<file path="src/rtl/input_port_buffer.sv">
// Per-input-port flit FIFO with route-header generation and U-turn discard.
// Optional macro INPUT_PORT_STATS_EN adds saturating forward/drop counters.
module input_port_buffer #(
    parameter int flitWidth         = 12,
    parameter int flitWidthModified = 14,
    parameter int headerWidth       = 4,
    parameter int DEPTH             = 4,
    parameter int PORT_ID           = 0
) (
    input  logic                         clk,
    input  logic                         rst_n,
    input  logic [flitWidth-1:0]         in_flit,
    input  logic                         in_valid,
    output logic                         in_ready,
    input  logic                         portBlock,
    output logic [flitWidthModified-1:0] outData,
    output logic                         empty,
    output logic                         drop_pulse
`ifdef INPUT_PORT_STATS_EN
    ,
    output logic [7:0]                   fwd_count,
    output logic [7:0]                   drop_count
`endif
);

    localparam int AW       = (DEPTH > 1) ? $clog2(DEPTH) : 1;
    localparam int DEST_LSB = flitWidth - headerWidth;
    localparam logic [1:0] PID = 2'(PORT_ID);

    // Handshake: a flit transfers on a rising edge where in_valid && in_ready;
    // in_ready depends only on occupancy, never on the same-cycle pop.
    logic [flitWidth-1:0] r_mem [DEPTH];
    logic [AW-1:0]        r_wr_ptr;
    logic [AW-1:0]        r_rd_ptr;
    logic [AW:0]          r_count;

    logic                 w_empty;
    logic                 w_full;
    logic [flitWidth-1:0] w_head;
    logic [1:0]           w_route;
    logic                 w_uturn;
    logic                 w_fwd;
    logic                 w_pop;
    logic                 w_push;

    assign w_empty = (r_count == '0);
    assign w_full  = (r_count == (AW+1)'(DEPTH));
    assign w_head  = r_mem[r_rd_ptr];
    // Route is the top two bits of the destination field.
    assign w_route = w_head[DEST_LSB + headerWidth - 1 -: 2];
    assign w_uturn = !w_empty && (w_route == PID);
    assign w_fwd   = !w_empty && !portBlock && !w_uturn;
    assign w_pop   = w_fwd || w_uturn;
    assign w_push  = in_valid && !w_full;

    assign in_ready   = !w_full;
    assign empty      = w_empty;
    assign drop_pulse = w_uturn;
    // Idle lane carries its own port id so no output arbiter ever matches it.
    assign outData    = (w_empty || w_uturn) ? {PID, {flitWidth{1'b0}}}
                                             : {w_route, w_head};

    always_ff @(posedge clk) begin
        if (rst_n && w_push) begin
            r_mem[r_wr_ptr] <= in_flit;
        end
    end

    always_ff @(posedge clk) begin
        if (!rst_n) begin
            r_wr_ptr <= '0;
            r_rd_ptr <= '0;
            r_count  <= '0;
        end else begin
            if (w_push) begin
                r_wr_ptr <= r_wr_ptr + AW'(1);
            end
            if (w_pop) begin
                r_rd_ptr <= r_rd_ptr + AW'(1);
            end
            case ({w_push, w_pop})
                2'b10:   r_count <= r_count + (AW+1)'(1);
                2'b01:   r_count <= r_count - (AW+1)'(1);
                default: r_count <= r_count;
            endcase
        end
    end

`ifdef INPUT_PORT_STATS_EN
    logic [7:0] r_fwd_count;
    logic [7:0] r_drop_count;

    always_ff @(posedge clk) begin
        if (!rst_n) begin
            r_fwd_count  <= '0;
            r_drop_count <= '0;
        end else begin
            if (w_fwd && (r_fwd_count != 8'hFF)) begin
                r_fwd_count <= r_fwd_count + 8'd1;
            end
            if (w_uturn && (r_drop_count != 8'hFF)) begin
                r_drop_count <= r_drop_count + 8'd1;
            end
        end
    end

    assign fwd_count  = r_fwd_count;
    assign drop_count = r_drop_count;
`endif

endmodule

</file>
<file path="config.mk">
export PLATFORM = ihp-sg13g2
export DESIGN_NAME = input_port_buffer
export DESIGN_NICKNAME = d
export VERILOG_FILES = /design/src/rtl/input_port_buffer.sv
export SDC_FILE = /design/constraint.sdc
export NUM_CORES = 1
export LEC_CHECK = 0
export BUFFER_PORTS_ARGS = -buffer_cell sg13g2_buf_2
export CORE_UTILIZATION = 52
export DETAILED_ROUTE_END_ITERATION = 12
export GPL_ROUTABILITY_DRIVEN = 0
export PLACE_DENSITY = 0.78
export REMOVE_ABC_BUFFERS = 1
export SYNTH_ARGS = -nofsm -noshare
export SYNTH_HDL_FRONTEND = slang
export SYNTH_SLANG_ARGS = --single-unit
</file>
<file path="constraint.sdc">
create_clock -name clk -period 1.1 [get_ports clk]
set_input_delay 0.11 -clock clk [delete_from_list [all_inputs] [get_ports clk]]
set_output_delay 0.11 -clock clk [all_outputs]
set_load 0.01 [all_outputs]
</file>
==> impl_metrics.yaml, run 1 <==
outcome:
  status: "finished, violations left"
  failing_checks: "max-fanout violations, negative setup slack"
clock_tree:
  max-clock-path-buffers: 2
  tritoncts: "built"
  clock-root-buffer: "buf_4"
  tritoncts.num_buffers: 17
  clock-sinks: 57
  worst_skew_pair_later_pin_latency_ps: 330
  cts_htree_levels: 4
  worst_setup_hold_path_clk_slew_ps: 30
die:
  core_area_sq_um: 8622
  overall_die_area_sq_um: 17060
  initial_core_util_pct: 55.11
  vert_die_dim_um: 130.6
  num_rows: 24
  design.portCount: 33
  floorplan.tapcells: 0
  floorplan.die.width_um: 130.6
timing:
  relSlewSlack_pct: 92.50
  period_minus_slack_ps: 1377
  share_of_the_clock_period_used_by_the_worst_path_pct: 125.2
  setup-violations-final: 22
  final_hold_viol_count: 0
  tns_ps: -4108
  slew_viol_final: 0
  post-route-worst-setup-slack_ps: -277.5
  worst-slew-pin-transition_ps: 187.9
  fin_worst_skew_ps: 2.805
  fmax_ghz: 0.7260
  setup_repair_after_global_routing_missed_its_margin: "true"
  final.hold.worst_slack_ps: 118.6
  drv_fanout: 1
drt:
  detailed_router_s_first_iteration_violation_count: 80
  wire_per_inst_um: 22.28
  route.vias.total: 1686
  antenna_left: 0
  residual_drc_count: 0
  drt_wl_total_um: 7307
  avgViaCountPerCell: 5.140
  drt-pass1-iter-count: 4
critical_path:
  crit_chain: "mux4_1 > buf_2 > nor2_2 > nor2_2 > buf_8 > and2_1 > buf_2"
  critical_path_peak_fanout: 4
  timing.critical_path.slowest_stage_cell: "mux4_1"
  worst_setup_path_start_kind: "flop"
  critical_setup_path_kind: "reg2out"
  critical_path.endpoint_type: "output pin"
  worst_ep_required_time_ps: 990
  max_stage_delay_ps: 230
  flop2flop_setup_slack_ps: -140
  timing.critical_path.arrival_ps: 1270
logic_synthesis:
  synth_area_sq_um: 4752
  syn_avg_cell_area_sq_um: 26.11
  ys_seq_elements: 57
  post_synth_inst_count: 182
  ys.flop_type: "dfrbpq_1"
  netlist-cell-type-count: 26
  synth_seq_area_share_pct: 58.76
  synth.yosys.warnings: 1
global_route:
  first_global_vias: 1959
  number_of_antenna_violations_at_the_first_check_in_global_routing: 0
  grt_max_degree: 17
  grt_pass1_wl_um: 11810
  grt_use_total_pct: 6.285
  gr-total-overflow: 0
flow_run:
  maxCapViolations: 0
layout:
  num-nets-final: 339
  mostFrequentLayoutCell: "tiehi"
  diode_count: 0
  layout-drive-gt1-share_pct: 25.30
  stdcell_count: 328
  finish.instance_area_sq_um: 6419
  layout_common_cells: "tiehi, dfrbpq_1, mux2_1"
  final_cell_utilization_of_the_core_pct: 74.45
  syn2layout_area_growth_pct: 35.09
pwr:
  leakage_nw: 189.7
  ir_worst_vdd_mv: 10.28
  power_per_cell_area_nw_per_um2: 1123
  fin_total_pwr_mw: 7.208
placed_design:
  dp.cells: 285
  io_buf_count: 32
  place_ws_ps: -65.72
  dpl_cell_area_sq_um: 5597
  detailed_place_hpwl_um: 5297
hold_path:
  holdCritPathClass: "in2reg"
[what timing repair did]
action	CTS	global route
hold endpoints to repair	41	0
gates resized for setup	15	16
setup buffers	4	7
pin swaps	9	5
hold buffers	12	0
setup endpoints to repair	35	71
[critical path, delay by kind of cell, from the launching register on]
| kind | cells | cell delay (ps) |
|---|---|---|
| buffers and inverters | 3 | 290 |
| AND/OR/NAND/NOR | 3 | 230 |
| flip-flops | 1 | 200 |
| multiplexers | 1 | 230 |
[cell families (layout without fill, tap and decap cells)]
logic type / Yosys count / after routing / synth area share, %
mux: 60 / 60 / 27.95
flops: 57 / 57 / 58.76
simple gates: 41 / 41 / 8.362
buf+inv: 14 / 104 / 2.253
xor+xnor: 6 / 6 / 1.833
compound gates: 3 / 3 / 0.6873
other cells: 1 / 57 / 0.1527
[layout make-up]
class / count / area, sq um
multi-input combinational: 110 / 1885
fill: 349 / 2203
clock buffer: 17 / 391.9
tie: 57 / 413.7
inverter: 5 / 27.22
clock inverter: 7 / 38.10
sequential: 57 / 2800
timing repair buffer: 75 / 863.7
[per-layer routing]
| layer | vias to the layer above | track usage [%] | routed length (um) |
|---|---|---|---|
| Metal1 | 946 | - | - |
| Metal2 | 736 | 15.68 | 4173 |
| Metal3 | 4 | 10.15 | 3113 |
| Metal4 | 0 | 0 | 20 |
| Metal5 | - | 0 | 0 |
[worst paths after layout]
kind	endpoint	cells after the start	start
setup / recovery	outData[6]	7	flop
hold / removal	r_wr_ptr[0]	3	rst_n
setup reg to reg	flop	7	flop
hold reg to reg	r_mem[3][1]	1	r_mem[3][1]
[cells in the mapped netlist (3+ instances only)]
cell type	n	area (sq um)
dfrbpq_1	57	2792
mux2_1	48	870.9
mux4_1	12	457.2
and2_1	11	99.79
nor2_1	10	72.58
inv_1	5	27.22
buf_1	4	29.03
buf_2	4	36.29
xnor2_1	4	58.06
nand2_1	3	21.77
nand4_1	3	32.66
nor3_1	3	27.22
[flip-flops by register name, summed over array words and instances, names as in the netlist, named ones only]
register	flops
r_wr_ptr	2
r_rd_ptr	2
r_mem	48
r_count	3
[report_power, final]
| group | switching, mW | internal, mW | total [mW] |
|---|---|---|---|
| clock network | 0.595 | 1.11 | 1.71 |
| logic | 0.585 | 1.11 | 1.69 |
| registers | 0.224 | 3.59 | 3.81 |
| total | 1.40 | 5.80 | 7.21 |
(Power assumes the default switching activity.)
==> run 2: changes to the inputs <==
RECOVER_POWER = 50   (was default)
==> impl_metrics.yaml, run 2 (synthesized netlist as in run 1, its figures left out) <==
timing:
  fmax_ghz: 0.7260
  share_of_the_clock_period_used_by_the_worst_path_pct: 125.2
  relSlewSlack_pct: 91.24
  post-route-worst-setup-slack_ps: -277.4
  fin_worst_skew_ps: 2.622
  setup_repair_after_global_routing_missed_its_margin: "true"
  final_hold_viol_count: 0
  final.hold.worst_slack_ps: 119.9
  setup-violations-final: 68
  drv_fanout: 1
  period_minus_slack_ps: 1377
  slew_viol_final: 0
  tns_ps: -5275
  worst-slew-pin-transition_ps: 219.7
clock_tree:
  max-clock-path-buffers: 2
  cts_htree_levels: 4
  worst_skew_pair_later_pin_latency_ps: 330
  tritoncts.num_buffers: 17
  tritoncts: "built"
  clock-sinks: 57
  worst_setup_hold_path_clk_slew_ps: 30
  clock-root-buffer: "buf_4"
pwr:
  leakage_nw: 189.6
  fin_total_pwr_mw: 7.206
  ir_worst_vdd_mv: 10.28
  power_per_cell_area_nw_per_um2: 1123
layout:
  num-nets-final: 339
  mostFrequentLayoutCell: "tiehi"
  final.fill_count: 351
  syn2layout_area_growth_pct: 34.98
  largest-register: "r_mem"
  layout_common_cells: "tiehi, dfrbpq_1, mux2_1"
  layout-drive-gt1-share_pct: 25.00
  area_occupied_by_multi_input_gates_sq_um: 1880
  largest_register_ffs: 48
  diode_count: 0
  register_area_sq_um: 2800
  largest_registers: "r_mem: 48 flops, r_count: 3 flops"
drt:
  antenna_left: 0
  wire_per_inst_um: 22.31
  avgViaCountPerCell: 5.155
  detailed_router_s_first_iteration_violation_count: 78
  drt_wl_total_um: 7319
  drt-pass1-iter-count: 4
  residual_drc_count: 0
  route.vias.total: 1691
global_route:
  grt_pass1_wl_um: 11810
  number_of_antenna_violations_at_the_first_check_in_global_routing: 0
  grt_max_degree: 17
  grt_use_total_pct: 6.285
  first_global_vias: 1959
  gr-total-overflow: 0
placed_design:
  io_buf_count: 32
  place_ws_ps: -65.72
  detailed_place_hpwl_um: 5297
critical_path:
  worst_ep_required_time_ps: 990
  critical_path_peak_fanout: 4
  timing.critical_path.arrival_ps: 1270
  critical_setup_path_kind: "reg2out"
  critical_path.endpoint_type: "output pin"
  worst_setup_path_start_kind: "flop"
die:
  design.portCount: 33
  floorplan.tapcells: 0
  vert_die_dim_um: 130.6
  core_area_sq_um: 8622
  overall_die_area_sq_um: 17060
  initial_core_util_pct: 55.11
  floorplan.die.width_um: 130.6
  num_rows: 24
hold_path:
  holdCritPathClass: "in2reg"
flow_run:
  maxCapViolations: 0
outcome:
  status: "finished, violations left"
  failing_checks: "max-fanout violations, negative setup slack"
[run 2: cell types whose count changed in the layout (fill, tap and decap cells not counted)]
cell	previous run	this run
a21oi_2	1	0
a21oi_1	1	2
[run 2: repair_timing]
action	CTS	global route
cloned	0	0
setup endpoints to repair	35	71
hold buffers	12	0
setup buffers	4	7
pin swaps	9	5
gates resized for setup	15	16
hold endpoints to repair	41	0
[run 2: routing by layer]
| metal | vias up | wire length (um) | GRT usage (%) |
|---|---|---|---|
| Metal1 | 946 | - | - |
| Metal3 | 6 | 3124 | 10.15 |
| Metal4 | 0 | 22 | 0 |
| Metal2 | 739 | 4172 | 15.68 |
| Metal5 | - | 0 | 0 |
[run 2: worst max-delay path, cell delays in order, from the launching register on]
cell and delay, ps:
dfrbpq_2 200, mux4_1 230, buf_2 90, nor2_2 30
nor2_2 100, buf_8 110, and2_1 100, buf_2 90
[run 2: power by group]
group / switching [mW] / total (mW) / internal, mW
Clock: 0.595 / 1.71 / 1.11
Sequential: 0.224 / 3.81 / 3.59
Combinational: 0.583 / 1.69 / 1.11
Total: 1.40 / 7.21 / 5.80
[run 2: stage by stage]
stage	cells	utilization, %	area (sq um)
CTS	323	73.04	6298
finish	328	74.39	6414
floorplan	229	-	5079
global placement	285	64.92	5597
global route	328	74.39	6414
detailed placement	285	64.92	5597
[run 2: cell type report]
class / instances / share of cell area (%)
sequential: 57 / 43.65
clock inverter: 7 / 0.5941
tie: 57 / 6.450
inverter: 5 / 0.4243
clock buffer: 17 / 6.110
multi-input combinational: 110 / 29.31
timing repair buffer: 75 / 13.47
[run 2: final timing paths]
path / from / endpoint / slack [ps] / depth (start not counted)
max: flop / outData[6] / -280 / 7
min: rst_n / r_wr_ptr[0] / 120 / 3
max reg2reg: flop / flop / -140 / 7
min reg2reg: r_mem[3][1] / r_mem[3][1] / 320 / 1
==> run 3: changes to the inputs <==
PLACE_DENSITY = 0.81   (was 0.78)
==> impl_metrics.yaml, run 3 (synthesized netlist as in run 1, its figures left out) <==
layout:
  stdcell_count: 340
  largest_registers: "r_mem: 48 flops, r_count: 3 flops"
  largest-register: "r_mem"
  final_cell_utilization_of_the_core_pct: 76.22
  largest_register_ffs: 48
  layout_common_cells: "tiehi, dfrbpq_1, mux2_1"
  diode_count: 0
  mostFrequentLayoutCell: "tiehi"
  area_occupied_by_multi_input_gates_sq_um: 1898
  register_area_sq_um: 2794
  num-nets-final: 351
  final.fill_count: 330
  finish.instance_area_sq_um: 6572
  layout-drive-gt1-share_pct: 25.00
  syn2layout_area_growth_pct: 38.30
die:
  initial_core_util_pct: 55.11
  num_rows: 24
  design.portCount: 33
  floorplan.die.width_um: 130.6
  vert_die_dim_um: 130.6
  core_area_sq_um: 8622
  overall_die_area_sq_um: 17060
  floorplan.tapcells: 0
timing:
  setup_repair_after_global_routing_missed_its_margin: "true"
  fmax_ghz: 0.7172
  share_of_the_clock_period_used_by_the_worst_path_pct: 126.8
  drv_fanout: 1
  post-route-worst-setup-slack_ps: -294.3
  setup-violations-final: 30
  fin_worst_skew_ps: 5.017
  period_minus_slack_ps: 1394
  final_hold_viol_count: 0
  slew_viol_final: 0
  worst-slew-pin-transition_ps: 204.4
  relSlewSlack_pct: 91.85
  final.hold.worst_slack_ps: 135.3
drt:
  avgViaCountPerCell: 5.306
  drt-pass1-iter-count: 4
  antenna_left: 0
  detailed_router_s_first_iteration_violation_count: 66
  wire_per_inst_um: 23.75
  route.vias.total: 1804
  residual_drc_count: 0
  drt_wl_total_um: 8076
pwr:
  fin_total_pwr_mw: 7.485
  power_per_cell_area_nw_per_um2: 1139
  ir_worst_vdd_mv: 12.66
  leakage_nw: 184.1
critical_path:
  critical_setup_path_kind: "reg2out"
  critical_path_peak_fanout: 5
  worst_setup_path_start_kind: "flop"
  timing.critical_path.arrival_ps: 1280
  critical_path.endpoint_type: "output pin"
  worst_ep_required_time_ps: 990
clock_tree:
  worst_skew_pair_later_pin_latency_ps: 330
  tritoncts: "built"
  cts_htree_levels: 4
  clock-sinks: 57
  clock-root-buffer: "buf_4"
  worst_setup_hold_path_clk_slew_ps: 30
  max-clock-path-buffers: 2
  tritoncts.num_buffers: 17
global_route:
  first_global_vias: 1926
  gr-total-overflow: 0
  grt_use_total_pct: 6.596
  grt_max_degree: 17
  number_of_antenna_violations_at_the_first_check_in_global_routing: 0
  grt_pass1_wl_um: 12190
placed_design:
  dp.cells: 284
  dpl_cell_area_sq_um: 5585
  io_buf_count: 32
  detailed_place_hpwl_um: 5717
hold_path:
  holdCritPathClass: "in2reg"
outcome:
  failing_checks: "max-fanout violations, negative setup slack"
  status: "finished, violations left"
flow_run:
  maxCapViolations: 0
==> run 3: cell types whose count changed in the layout (fill, tap and decap cells not counted), sizes merged <==
cell / previous run / this run
buf: 80 / 92
==> run 3: final cells by class <==
| cell class | instances | share of cell area (%) |
|---|---|---|
| clock buffers | 17 | 5.964 |
| clock inverters | 7 | 0.5798 |
| inverters | 5 | 0.4141 |
| multi-input cells | 110 | 28.88 |
| flip-flops and latches | 57 | 42.52 |
| tie cells | 57 | 6.295 |
| repair buffers | 87 | 15.35 |
==> run 3: critical path: stages (launching register included) <==
cell	delay (ps)
dfrbpq_2	220
mux4_1	270
nor2_2	80
nor2_2	60
buf_8	90
buf_1	80
and2_1	80
buf_2	90
==> run 3: path summary, 6_finish.rpt <==
| path | end | from | slack, ps | depth (start not counted) |
|---|---|---|---|---|
| hold reg to reg | r_mem[1][1] | r_mem[1][1] | 320 | 1 |
| setup / recovery | outData[0] | flop | -290 | 7 |
| setup reg to reg | r_count[1] | flop | -220 | 9 |
| hold / removal | r_count[2] | in_valid | 140 | 5 |
==> run 3: power by group <==
part | switching (mW) | internal [mW]
Sequential | 0.229 | 3.58
Clock | 0.595 | 1.11
Combinational | 0.680 | 1.29
==> run 3: metal layers <==
layer	GRT usage, %	routed length [um]
Metal5	0	13
Metal4	0.2466	270
Metal3	10.29	3233
Metal2	16.69	4559
==> run 3: timing repair <==
item | CTS | global route
resized for setup | 22 | 13
hold buffers | 12 | 0
setup endpoints to repair | 25 | 56
pin swaps | 8 | 7
setup buffers | 7 | 13
hold endpoints to repair | 29 | 0
==> run 3: stage by stage <==
step | setup TNS [ps] | setup WS (ps)
2_1_floorplan | -14430 | -429.4
3_3_place_gp | -475.4 | -95.99
3_5_place_dp | -1163 | -118.8
4_1_cts | -4765 | -298.1
5_1_grt | -9357 | -396.2
6_report | -4743 | -294.3
